`src/rtl/ysyx_22050854_mdu_pkg.sv`:
```
// Shared types and constants for the mul/div scheduler.
//   mdu_state_e : scheduler FSM states
//   res_sel_e   : result selector encoding (which unit output is returned)
//   XlenDefault : default operand/result width
package ysyx_22050854_mdu_pkg;

  localparam int unsigned XlenDefault = 64;

  typedef enum logic [2:0] {
    StIdle,
    StIssue,
    StWait,
    StDone,
    StDrain
  } mdu_state_e;

  typedef enum logic [1:0] {
    ResMulLo = 2'b00,
    ResMulHi = 2'b01,
    ResQuot  = 2'b10,
    ResRem   = 2'b11
  } res_sel_e;

endpackage

```
`src/rtl/ysyx_22050854_sat_counter.sv`:
```
// Saturating up-counter with synchronous clear and count enable.
// Ports:
//   i_clock, i_reset : clock, asynchronous active-high reset
//   i_clear          : force count to zero at the next edge (wins over enable)
//   i_enable         : increment at the next edge, holding at all-ones
//   o_count_next     : value the counter takes at the next edge
module ysyx_22050854_sat_counter #(
  parameter int unsigned WIDTH = 8
) (
  input  logic             i_clock,
  input  logic             i_reset,
  input  logic             i_clear,
  input  logic             i_enable,
  output logic [WIDTH-1:0] o_count_next
);

  logic [WIDTH-1:0] r_count;
  logic [WIDTH-1:0] w_count_next;

  always_comb begin
    w_count_next = r_count;
    if (i_clear) begin
      w_count_next = '0;
    end else if (i_enable && (r_count != {WIDTH{1'b1}})) begin
      w_count_next = r_count + WIDTH'(1);
    end
  end

  always_ff @(posedge i_clock or posedge i_reset) begin
    if (i_reset) begin
      r_count <= '0;
    end else begin
      r_count <= w_count_next;
    end
  end

  // Exposing the next value lets the owner snapshot the count including the
  // cycle in which the snapshot is taken.
  assign o_count_next = w_count_next;

endmodule

```
`src/rtl/ysyx_22050854_mdu_scheduler.sv`:
```
// Sequencer between EXE and the multi-cycle multiplier / divider.
// Accepts one op, latches operands, issues a one-cycle strobe to the selected
// unit, waits for its result and returns it with a one-cycle valid.
// Ports:
//   i_clock, i_reset            : clock, asynchronous active-high reset
//   i_req_*                     : op request from EXE (valid, unit, result select,
//                                 control code, operands)
//   i_flush                     : kill the in-flight op
//   i_mul_* / i_div_*           : unit status and results
//   o_mul_valid, o_div_valid    : issue strobes
//   o_op_ctl, o_op_src1/2       : latched control code and operands for the units
//   o_busy                      : EXE stall
//   o_res_valid, o_res_data     : returned result
//   o_last_latency              : issue-to-result cycles of the last completed op
module ysyx_22050854_mdu_scheduler
  import ysyx_22050854_mdu_pkg::*;
#(
  parameter int unsigned XLEN  = XlenDefault,
  parameter int unsigned CNT_W = 8
) (
  input  logic             i_clock,
  input  logic             i_reset,
  input  logic             i_req_valid,
  input  logic             i_req_is_div,
  input  logic [1:0]       i_req_res_sel,
  input  logic [3:0]       i_req_ctl,
  input  logic [XLEN-1:0]  i_req_src1,
  input  logic [XLEN-1:0]  i_req_src2,
  input  logic             i_flush,
  input  logic             i_mul_ready,
  input  logic             i_mul_doing,
  input  logic             i_mul_out_valid,
  input  logic [XLEN-1:0]  i_mul_result_hi,
  input  logic [XLEN-1:0]  i_mul_result_lo,
  input  logic             i_div_ready,
  input  logic             i_div_doing,
  input  logic             i_div_out_valid,
  input  logic [XLEN-1:0]  i_div_quotient,
  input  logic [XLEN-1:0]  i_div_remainder,
  output logic             o_mul_valid,
  output logic             o_div_valid,
  output logic [3:0]       o_op_ctl,
  output logic [XLEN-1:0]  o_op_src1,
  output logic [XLEN-1:0]  o_op_src2,
  output logic             o_busy,
  output logic             o_res_valid,
  output logic [XLEN-1:0]  o_res_data,
  output logic [CNT_W-1:0] o_last_latency
);

  mdu_state_e       r_state;
  mdu_state_e       w_state_next;
  logic             r_is_div;
  res_sel_e         r_res_sel;
  logic [3:0]       r_ctl;
  logic [XLEN-1:0]  r_src1;
  logic [XLEN-1:0]  r_src2;
  logic [XLEN-1:0]  r_res;
  logic [CNT_W-1:0] r_last_lat;

  logic             w_accept;
  logic             w_issue;
  logic             w_capture;
  logic             w_cnt_clear;
  logic             w_cnt_enable;
  logic             w_sel_ready;
  logic             w_sel_out_valid;
  logic [XLEN-1:0]  w_sel_result;
  logic [CNT_W-1:0] w_cnt_next;

  // Only the latched unit is considered; the other unit's status is ignored.
  assign w_sel_ready     = r_is_div ? (i_div_ready && !i_div_doing)
                                    : (i_mul_ready && !i_mul_doing);
  assign w_sel_out_valid = r_is_div ? i_div_out_valid : i_mul_out_valid;

  always_comb begin
    w_sel_result = i_mul_result_lo;
    unique case (r_res_sel)
      ResMulLo: w_sel_result = i_mul_result_lo;
      ResMulHi: w_sel_result = i_mul_result_hi;
      ResQuot:  w_sel_result = i_div_quotient;
      ResRem:   w_sel_result = i_div_remainder;
    endcase
  end

  always_comb begin
    w_state_next = r_state;
    w_accept     = 1'b0;
    w_issue      = 1'b0;
    w_capture    = 1'b0;
    w_cnt_clear  = 1'b0;
    w_cnt_enable = 1'b0;
    o_res_valid  = 1'b0;
    unique case (r_state)
      StIdle: begin
        if (i_req_valid && !i_flush) begin
          w_accept     = 1'b1;
          w_cnt_clear  = 1'b1;
          w_state_next = StIssue;
        end
      end
      StIssue: begin
        w_cnt_enable = 1'b1;
        if (i_flush) begin
          w_state_next = StIdle;
        end else if (w_sel_ready) begin
          w_issue      = 1'b1;
          w_state_next = StWait;
        end
      end
      StWait: begin
        w_cnt_enable = 1'b1;
        if (w_sel_out_valid) begin
          // A flush coinciding with the result drops it; nothing left to drain.
          if (i_flush) begin
            w_state_next = StIdle;
          end else begin
            w_capture    = 1'b1;
            w_state_next = StDone;
          end
        end else if (i_flush) begin
          w_state_next = StDrain;
        end
      end
      StDone: begin
        o_res_valid  = !i_flush;
        w_state_next = StIdle;
      end
      StDrain: begin
        if (w_sel_out_valid) begin
          w_state_next = StIdle;
        end
      end
      default: w_state_next = StIdle;
    endcase
  end

  always_ff @(posedge i_clock or posedge i_reset) begin
    if (i_reset) begin
      r_state    <= StIdle;
      r_is_div   <= 1'b0;
      r_res_sel  <= ResMulLo;
      r_ctl      <= '0;
      r_src1     <= '0;
      r_src2     <= '0;
      r_res      <= '0;
      r_last_lat <= '0;
    end else begin
      r_state <= w_state_next;
      if (w_accept) begin
        r_is_div  <= i_req_is_div;
        r_res_sel <= res_sel_e'(i_req_res_sel);
        r_ctl     <= i_req_ctl;
        r_src1    <= i_req_src1;
        r_src2    <= i_req_src2;
      end
      if (w_capture) begin
        r_res      <= w_sel_result;
        r_last_lat <= w_cnt_next;
      end
    end
  end

  ysyx_22050854_sat_counter #(
    .WIDTH (CNT_W)
  ) u_lat_cnt (
    .i_clock      (i_clock),
    .i_reset      (i_reset),
    .i_clear      (w_cnt_clear),
    .i_enable     (w_cnt_enable),
    .o_count_next (w_cnt_next)
  );

  assign o_mul_valid    = w_issue && !r_is_div;
  assign o_div_valid    = w_issue && r_is_div;
  assign o_op_ctl       = r_ctl;
  assign o_op_src1      = r_src1;
  assign o_op_src2      = r_src2;
  assign o_res_data     = r_res;
  assign o_last_latency = r_last_lat;
  // Reset is folded in so the stall drops immediately, not at the next edge.
  assign o_busy = i_req_valid && !i_flush && !i_reset && (r_state != StDone);

endmodule
```
`config.mk`:
```
export PLATFORM = asap7
export DESIGN_NAME = ysyx_22050854_mdu_scheduler
export DESIGN_NICKNAME = d
export VERILOG_FILES = /design/src/rtl/ysyx_22050854_mdu_pkg.sv /design/src/rtl/ysyx_22050854_sat_counter.sv /design/src/rtl/ysyx_22050854_mdu_scheduler.sv
export SDC_FILE = /design/constraint.sdc
export NUM_CORES = 1
export LEC_CHECK = 0
export ABC_AREA = 1
export ABC_CLOCK_PERIOD_IN_PS = 1050
export BUFFER_PORTS_ARGS = -buffer_cell BUFx4_ASAP7_75t_R
export CAP_MARGIN = 20
export CORE_MARGIN = 1
export CORE_UTILIZATION = 28
export CORNER = BC
export CTS_BUF_LIST = BUFx4_ASAP7_75t_R BUFx8_ASAP7_75t_R BUFx16f_ASAP7_75t_R
export CTS_CLUSTER_DIAMETER = 50
export DETAILED_ROUTE_END_ITERATION = 6
export MAX_ROUTING_LAYER = M5
export PLACE_DENSITY_LB_ADDON = 0.2
export SLEW_MARGIN = 30
export SYNTH_ARGS = -nofsm -noshare
export SYNTH_HDL_FRONTEND = slang
export SYNTH_SLANG_ARGS = --single-unit
export TNS_END_PERCENT = 30
```
`constraint.sdc`:
```
# times in ps, capacitances in fF
create_clock -name i_clock -period 1050 [get_ports i_clock]
set_clock_uncertainty 10 [all_clocks]
set_input_delay 210 -clock i_clock [delete_from_list [all_inputs] [get_ports i_clock]]
set_output_delay 210 -clock i_clock [all_outputs]
set_load 2 [all_outputs]
```
After elaboration in Yosys (flattened, before gate mapping)
Cells that the tools add are included.
{ "classes": {"reduce_logical": 17, "n_mux": 23, "add_sub_neg": 1, "eq_ne": 13} }
{ "ops": {"columns": ["op", "n"], "rows": [
  ["$pmux 64 s4", 1],
  ["$mux 3", 6],
  ["$mux 8", 2],
  ["$mux 1", 12],
  ["$pmux 3 s4", 1],
  ["$add 8x1->8 const B", 1],
  ["$logic_and 1x1->1", 8],
  ["$ne 8x8->1 const B", 1],
  ["$eq 3x2->1 const B", 2],
  ["$ne 3x3->1 const B", 2],
  ["$logic_not 1->1", 5],
  ["$eq 2x2->1 const B", 2],
  ["$ne 2x2->1 const B", 2],
  ["$reduce_and 4->1", 1],
  ["$eq 3x1->1 const B", 1],
  ["$eq 3x3->1 const B", 1],
  ["$logic_not 3->1", 1],
  ["$ne 3x2->1 const B", 1],
  ["$eq 2x1->1 const B", 1],
  ["$logic_not 2->1", 1],
  ["$mux 2", 1],
  ["$reduce_or 2->1", 1]
]} }
{ "totals": {"elab_cells": 63, "output_inout_bits": 208, "regBits": 218} }

Logic depth before layout (Yosys ltp)
Gate-level depths: netlist of the first run.
{ "depth": {"depth_word": 7, "ltp_mapped": 9, "mapped_depth_nobuf": 8} }

Cells and area by module
Synthesis of the first run repeated with hierarchy kept, for this count alone.
{ "unflattened": {"hier_cells": 1167, "area_unflattened_um2": 168.895} }
{ "modules_own_cells": {"columns": ["mod", "cells_each", "n_inst", "area_each_um2"], "rows": [
  ["ysyx_22050854_mdu_scheduler", 1111, 1, 161.022],
  ["ysyx_22050854_sat_counter", 56, 1, 7.873]
]} }

Worst setup path after synthesis of the first run
Ideal clock, no wire load.
{ "synth_path": {"kind": "input to output", "startpoint": "in i_reset", "endpoint": "out o_busy", "path_slack_ps": 30.6, "cell_stages": 2, "t_required_ps": 830.0, "t_arrival_ps": 799.4, "n_path_buf": 0, "cell_sequence": "INVx1 OA211x2"} }
{ "synth_between": {"elab_chain_cells": 3} }
{ "synth_lines": {"columns": ["item", "line_no", "text"], "rows": [
  ["start, declared", "ysyx_22050854_mdu_scheduler.sv:22", "input logic i_reset,"],
  ["$logic_not 1->1 (no source line)", null, null],
  ["$logic_and 1x1->1 (2 in series)", "ysyx_22050854_mdu_scheduler.sv:182", "assign o_busy = i_req_valid && !i_flush && !i_reset && (r_state != StDone);"],
  ["end, declared", "ysyx_22050854_mdu_scheduler.sv:45", "output logic o_busy,"]
]} }
No other way between the ends.

Worst setup path after layout of the first run
{ "layout_path": {"startpoint": "in i_flush", "endpoint": "out o_busy"} }
{ "layout_between": {"elab_chain_cells": 4} }
{ "layout_lines": {"columns": ["item", "line_no", "text"], "rows": [
  ["start, declared", "ysyx_22050854_mdu_scheduler.sv:29", "input logic i_flush,"],
  ["$logic_not 1->1", "ysyx_22050854_mdu_scheduler.sv:182", null],
  ["$logic_and 1x1->1 (3 in series)", "ysyx_22050854_mdu_scheduler.sv:182", null]
]} }
No other way between the ends.

==> results.yml, run 1 <==
place:
  place_inst: 2095
  io_buffer_count: 608
  dpl_cell_area_sq_um: 243.5
  hpwlAfterDp_um: 4616
  gp_congestion: 0.6452
  dpl_worst_slack_ps: 411.9
logic_synthesis:
  yosys.area.top_type: "DFFASRHQNx1"
  synth_area_per_cell_sq_um: 0.1491
  synth_area_leaders: "DFFASRHQNx1, AOI221x1, AND3x1"
  netlist_area_sq_um: 172.9
  ys_types: 28
  async_flop_share_pct: 100.0
  yosysMostFrequentCell: "INVx1"
  synthTopCellsByCount: "INVx1, DFFASRHQNx1, AND3x1, AO21x1, AOI21x1"
  ys_ff_latch: 218
  ys_seq_area_share_pct: 47.78
  synthFlopType: "DFFASRHQNx1"
  yosysTopAreaCellShare_pct: 47.78
  syn_inst: 1160
  yosys_warnings: 1
cts:
  hold_buffers: 0
  postCtsSetupRepairBufs: 0
  insertion_delay_ps: 64
  clock-root-buffer: "BUFx8"
  h-tree-depth: 1
  cts_tree: "done"
  numCtsBuffers: 14
  ctsResizeCount: 0
  cts_sinks: 218
  cts_buffer_depth: 3
  clk_pin_slew_worst_paths_ps: 13
sta:
  whs_ps: 37.86
  setup_slack_ps: 500.9
  setup_viol: 0
  rsz0062_at_grt: "false"
  min_period_over_period_pct: 52.30
  fmax_mhz: 1821
  fin_crit_ps: 549.1
  tightest_slew_ps: 220.1
  relSlewSlack_pct: 31.22
  slew_viol_final: 0
  finalHoldViolations: 0
  setup_tns_ps: 0
status:
  status: "finished, final reports clean"
grt:
  grt_pass1_wl_um: 8554
  grt_pass1_vias: 13240
  grt_max_degree: 78
  grt_usage_pct: 12.48
  overflow: 0
worst_setup_path:
  slowest_stage: "OA211x2"
  arrival_ps: 329
  start_kind: "input port"
  end_kind: "primary output"
  path_buf_inv: 3
  crit_top_cell: "BUFx4"
  slowest_delay_ps: 34
  crit_cells: 5
  cp_data_required_time_ps: 830
  crit_fanout: 13
  critPathKind: "input port to primary output"
  cp_cell_sequence: "BUFx4 -> INVx1 -> AND2x2 -> OA211x2 -> BUFx4"
  critPathTopFamily: "buffers and inverters"
  rr_worst_depth: 8
flow_run:
  cap_violations: 0
worst_hold_path:
  min_path_cells: 3
  hold_path.class: "flip-flop to flip-flop"
route:
  ant_nets: 0
  drt-initial-drc-count: 274
  vias_per_cell: 6.686
  wl_per_cell_um: 2.775
  vias: 14210
  drcViolationCount: 0
  wirelength_um: 5899
  dr.pass1.iters: 3
die:
  fp.coreArea_sq_um: 609.0
  fp-row-count: 91
  die_h_um: 26.85
  die_w_um: 26.85
  initial_utilization_pct: 28.40
  dieArea_sq_um: 721.0
  ioPinCount: 609
cells_and_area:
  diodes: 0
  seq_area_sq_um: 82.64
  finalNetCount: 2338
  stdcell_area_sq_um: 251.3
  multiInputGateArea_sq_um: 71.89
  area_delta_synth_final_pct: 45.30
  stdcell_count: 2126
  drive_gt1_share_pct: 38.01
  fillerInstances: 3064
pwr:
  vdd_drop_max_mv: 2.405
  p_per_area_mw_per_mm2: 7569
  p_leak_nw: 123.9
-- stage by stage --
stage	util, %	power, W
final	41.27	0.001902
after global routing	41.27	0.001976
after CTS	40.86	0.001905
after detailed placement	39.99	0.001654
after global placement	39.88	0.001650
after floorplan	-	0.001267
-- kinds of logic after synthesis --
logic type	Yosys count	synth area share, %
and+or+nand+nor	265	15.90
xor gates and xnor gates	2	0.1855
AOI/OAI and AO/OA	356	25.43
buffers and inverters	318	10.68
other	1	0.02529
DFF	218	47.78
-- where the power goes --
part	switching (W)	total (W)	internal [W]
combinational	0.000577	0.00109	0.000516
sequential	0.0000512	0.000561	0.000510
clock	0.000112	0.000248	0.000135
total	0.000741	0.00190	0.00116
-- final cells by class --
type / instances / share of cell area, %
repair buffers: 629 / 26.39
well taps: 182 / 2.112
tie cells: 218 / 3.794
flip-flops and latches: 218 / 32.88
multi-input cells: 623 / 28.61
clock buffers: 20 / 2.031
clock inverters: 3 / 0.07542
inverters: 233 / 4.108
-- per-layer routing --
metal | up-vias | wire length, um | GRT usage (%)
M7 | - | 0 | -
M6 | 0 | 0 | -
M5 | 0 | 612 | 5.415
M4 | 430 | 641 | 4.556
M3 | 989 | 2580 | 17.77
M2 | 7592 | 2064 | 19.82
M1 | 5203 | - | -
-- final timing paths --
check,from,end,slack [ps]
worst max-delay path,i_flush,o_busy,501
worst min-delay path,o_res_data[61],o_res_data[61],38
worst max register to register,r_state[0],o_res_data[28],696
worst min register to register,o_res_data[61],o_res_data[61],38
max in group asynchronous,i_reset,o_op_src2[8],715
min in group asynchronous,i_reset,o_op_src1[31],149
-- registers in the layout, summed over array words and instances, names as in the netlist --
signal and cells:
o_res_data 64, o_last_latency 8, r_is_div 1, r_res_sel 2
o_op_src1 64, o_op_ctl 4, o_op_src2 64, u_lat_cnt.r_count 8
r_state 3
-- worst reg2reg max path, stage by stage (launching register included) --
cell and delay (ps):
DFFASRHQNx1 59, INVx3 19, NOR2x2 14, NAND2x2 16, NOR2x2 14, AND2x6 34, BUFx6f 83, BUFx16f 63
AOI21x1 26
-- cell usage in the layout (no fill, tap or decap), types with 3 or more instances in the layout --
master / synthesis / final
AOI21x1: 74 / 74
AND2x2: 5 / 5
NAND2x1: 18 / 18
AND4x1: 3 / 3
INVx3: 2 / 4
TIEHIx1: 1 / 218
AND3x1: 139 / 138
BUFx16f: 0 / 21
AOI221x1: 64 / 64
NOR2x1: 26 / 25
BUFx8: 0 / 6
NAND2x2: 4 / 4
BUFx4: 0 / 610
BUFx3: 20 / 8
INVx1: 228 / 227
NOR2x2: 64 / 65
BUFx6f: 2 / 3
DFFASRHQNx1: 218 / 218
NAND3x1: 3 / 3
AO21x1: 139 / 139
OAI21x1: 12 / 12
INVx2: 3 / 5
AO22x1: 64 / 64
(Power assumes the default switching activity.)
==> run 2: changes to the inputs <==
- ABC_CLOCK_PERIOD_IN_PS: 1050 -> 550
- clock period: 1050 -> 550 ps (I/O delays scaled with it)
==> run 2 against run 1 <==
Against the previous run: die area stayed put; non-clock buffer count is 3 higher; cell count rose by 0.14%; sequential share of layout area barely moved; wire length is 1.1% higher; sequential power is 91% higher.
==> results.yml, run 2 (synthesis gave the netlist of run 1 again) <==
pwr:
  p_leak_nw: 123.1
  vdd_drop_max_mv: 4.449
  p_sw_w: 0.001426
  power.internal_w: 0.002219
  p_sw_share_pct: 39.11
  p_per_area_mw_per_mm2: 14520
  clock_power_share_pct: 12.8
  total_power_w: 0.003645
  seqPwrFrac_pct: 29.4
  pwr-share-comb_pct: 57.7
grt:
  grt_max_degree: 137
  grt_pass1_vias: 13430
  grt_pass1_wl_um: 8617
  overflow: 0
  grt_usage_pct: 12.57
route:
  routedLengthm2_um: 2133
  vias: 14490
  drcViolationCount: 0
  wl_per_cell_um: 2.802
  ant_nets: 0
  drt-initial-drc-count: 368
  dr.pass1.iters: 4
  wl_m3_um: 2650
  route.m4.wl_um: 608
  vias_per_cell: 6.807
  wirelength_um: 5965
  top_layer: "M5"
sta:
  min_period_over_period_pct: 65.79
  rsz0062_at_grt: "false"
  setup_viol: 0
  slew_viol_final: 0
  relSlewSlack_pct: 32.07
  setup_tns_ps: 0
  tightest_slew_ps: 217.4
  fin_crit_ps: 361.8
  finalHoldViolations: 0
  fmax_mhz: 2764
place:
  gp_congestion: 0.6507
  hpwlAfterDp_um: 4662
  io_buffer_count: 608
  place_inst: 2099
die:
  fp.coreArea_sq_um: 609.0
  die_h_um: 26.85
  initial_utilization_pct: 28.40
  dieArea_sq_um: 721.0
  die_w_um: 26.85
  fp-row-count: 91
  ioPinCount: 609
worst_setup_path:
  cp_data_required_time_ps: 430
  arrival_ps: 242
  end_kind: "primary output"
  critPathKind: "flip-flop to primary output"
  crit_fanout: 5
  start_kind: "flip-flop"
cts:
  cts_sinks: 218
  cts_buffer_depth: 3
  clk_pin_slew_worst_paths_ps: 13
  postCtsSetupRepairBufs: 0
  insertion_delay_ps: 63
  hold_buffers: 0
  ctsResizeCount: 0
  clock-root-buffer: "BUFx8"
  h-tree-depth: 1
  cts_tree: "done"
  numCtsBuffers: 14
cells_and_area:
  diodes: 0
  mostFrequentLayoutCells: "BUFx4, INVx1, DFFASRHQNx1, TIEHIx1, AO21x1"
  final_common_cell: "BUFx4"
  finalNetCount: 2341
  fillerInstances: 3061
  area_delta_synth_final_pct: 45.12
  drive_gt1_share_pct: 38.11
  stdcell_count: 2129
flow_run:
  cap_violations: 0
status:
  status: "finished, final reports clean"
worst_hold_path:
  hold_path.class: "flip-flop to flip-flop"
[run 2: final cells by class]
class,count,area [sq um],share of cell area [%]
multi-input cells,623,71.89,28.65
repair buffers,632,66.08,26.33
tie cells,218,9.535,3.799
clock buffers,20,4.957,1.975
well taps,182,5.307,2.115
inverters,233,10.34,4.119
flip-flops and latches,218,82.64,32.93
clock inverters,3,0.2333,0.09295
[run 2: per-layer routing]
layer  track usage (%)  up-vias
M7                   -        -
M6                   -        0
M5               4.957        0
M4               4.216      408
M3               18.29     1020
M2               20.27     7856
M1                   -     5209
[run 2: final timing paths]
check                                    start              to  slack (ps)  cells past startpoint
worst max-delay path                r_state[1]     o_div_valid         188                      5
worst min-delay path            o_res_data[60]  o_res_data[60]          38                      3
worst max register to register      r_state[2]   o_op_src1[29]         227                      5
worst min register to register  o_res_data[60]  o_res_data[60]          38                      3
max in group asynchronous              i_reset   o_op_src1[40]         347                      4
min in group asynchronous              i_reset   o_op_src1[37]          52                      2
[run 2: through the flow]
stage | util [%] | hold WS [ps] | cell area [sq um] | worst slack, ps
3_3_place_gp | 39.99 | 37.45 | 243.5 | 183.8
4_1_cts | 40.84 | 38.11 | 248.7 | 185.6
6_report | 41.21 | 37.59 | 251.0 | 188.2
5_1_grt | 41.21 | 39.25 | 251.0 | 179.4
2_1_floorplan | - | 40.67 | 182.5 | 1.092
3_5_place_dp | 39.99 | 37.63 | 243.5 | 181.3
[run 2: worst max-delay path, cell delays in order, from the launching register on]
cell and delay (ps):
DFFASRHQNx1 62, INVx3 15, NOR2x1 14, AND3x1 33, AND4x1 30, BUFx4 21
[run 2: power by group through the flow]
stage	Combinational, W	Sequential, W	Clock [W]
global route	0.00220	0.00108	0.000495
detailed placement	0.00208	0.00109	0
floorplan	0.00133	0.00108	0
finish	0.00210	0.00107	0.000468
global placement	0.00207	0.00109	0
CTS	0.00208	0.00107	0.000479
==> run 3: changes to the inputs <==
- ABC_CLOCK_PERIOD_IN_PS: 550 -> 350
- clock period: 550 -> 350 ps (I/O delays scaled with it)
==> run 3 against run 2 <==
Against the previous run: critical path type unchanged; core utilization about the same; largest power group unchanged; worst hold slack got worse by 32 ps; non-clock buffer count increased by 6.
==> results.yml, run 3 (synthesis gave the netlist of run 1 again) <==
status:
  status: "finished, final reports clean"
cells_and_area:
  drive_gt1_share_pct: 38.30
  finalNetCount: 2347
  area_delta_synth_final_pct: 44.99
  mostFrequentLayoutCells: "BUFx4, INVx1, DFFASRHQNx1, TIEHIx1, AO21x1"
  stdcell_count: 2135
  stdcell_area_sq_um: 250.8
  fillerInstances: 3020
  diodes: 0
  final_common_cell: "BUFx4"
place:
  io_buffer_count: 608
  hpwlAfterDp_um: 4651
  gp_congestion: 0.6483
  dpl_cell_area_sq_um: 244.9
  place_inst: 2109
worst_setup_path:
  start_kind: "flip-flop"
  critPathKind: "flip-flop to primary output"
  reg2reg_slack_ps: 60
  reg2reg_from: "r_state[0]"
  arrival_ps: 235
  worstReg2RegEnd: "o_res_data[4]"
  critPathLaunch: "r_state[1]"
  end_kind: "primary output"
  cp_data_required_time_ps: 270
  rr_worst_depth: 7
  crit_fanout: 5
route:
  top_layer: "M5"
  wl_per_cell_um: 2.756
  wirelength_um: 5884
  route.m4.wl_um: 674
  dr.pass1.iters: 3
  vias_per_cell: 6.770
  wl_m3_um: 2593
  ant_nets: 0
  drt-initial-drc-count: 341
  routedLengthm2_um: 2016
  drcViolationCount: 0
  vias: 14460
cts:
  postCtsSetupRepairBufs: 0
  clock-root-buffer: "BUFx8"
  ctsResizeCount: 0
  numCtsBuffers: 14
  cts_sinks: 218
  cts_tree: "done"
  h-tree-depth: 1
  cts_buffer_depth: 3
  hold_buffers: 0
  insertion_delay_ps: 64
  clk_pin_slew_worst_paths_ps: 15
die:
  ioPinCount: 609
  dieArea_sq_um: 721.0
  fp.coreArea_sq_um: 609.0
  die_w_um: 26.85
  die_h_um: 26.85
  initial_utilization_pct: 28.40
  fp-row-count: 91
grt:
  overflow: 0
  grt_usage_pct: 12.46
  grt_max_degree: 122
  grt_pass1_wl_um: 8575
  grt_pass1_vias: 13370
sta:
  fmax_mhz: 3176
  slew_viol_final: 0
  setup_tns_ps: 0
  finalHoldViolations: 0
  rsz0062_at_grt: "false"
  tightest_slew_ps: 260.5
  fin_crit_ps: 314.9
  setup_viol: 0
  whs_ps: 5.109
  min_period_over_period_pct: 89.96
  relSlewSlack_pct: 18.61
pwr:
  vdd_drop_max_mv: 6.901
  total_power_w: 0.005666
  p_leak_nw: 122.9
  p_per_area_mw_per_mm2: 22600
flow_run:
  cap_violations: 0
worst_hold_path:
  hold_path.class: "input port to asynchronous set/reset pin"
==> run 3: stage by stage <==
step                setup slack, ps  util [%]
detailed placement            77.84     40.21
global route                  25.94     41.18
finish                        35.15     41.18
floorplan                     16.01         -
CTS                           31.35     41.02
global placement              89.32     40.21
==> run 3: final cells by class <==
class,count,area [sq um],share of cell area [%]
sequential,218,82.64,32.96
tap,182,5.307,2.116
clock buffer,16,4.476,1.785
multi-input combinational,623,71.89,28.67
timing repair buffer,638,66.13,26.37
inverter,233,10.34,4.122
tie,218,9.535,3.803
clock inverter,7,0.4374,0.1744
==> run 3: worst max-delay path by stage <==
stage,slack (ps),depth (start not counted),end
2_1_floorplan,16,2,o_busy
3_3_place_gp,89,5,o_mul_valid
3_5_place_dp,78,7,o_res_data[21]
4_1_cts,31,5,o_mul_valid
5_1_grt,26,5,o_mul_valid
6_report,35,5,o_div_valid
==> run 3: routing by layer <==
layer  vias up  GRT usage (%)
M1        5221              -
M2        7794          19.51
M3        1006          17.83
M4         434          4.837
M5           0          5.249
M6           0              -
M7           -              -
==> run 3: report_power, final <==
group	total [W]	internal [W]	switching (W)
clock	0.000705	0.000364	0.000340
combinational	0.00328	0.00153	0.00174
sequential	0.00169	0.00153	0.000155
==> run 3: critical path, stage by stage (launching register included) <==
cell	delay (ps)
DFFASRHQNx1	62
INVx3	15
NOR2x1	14
AND3x1	32
AND4x1	26
BUFx4	19
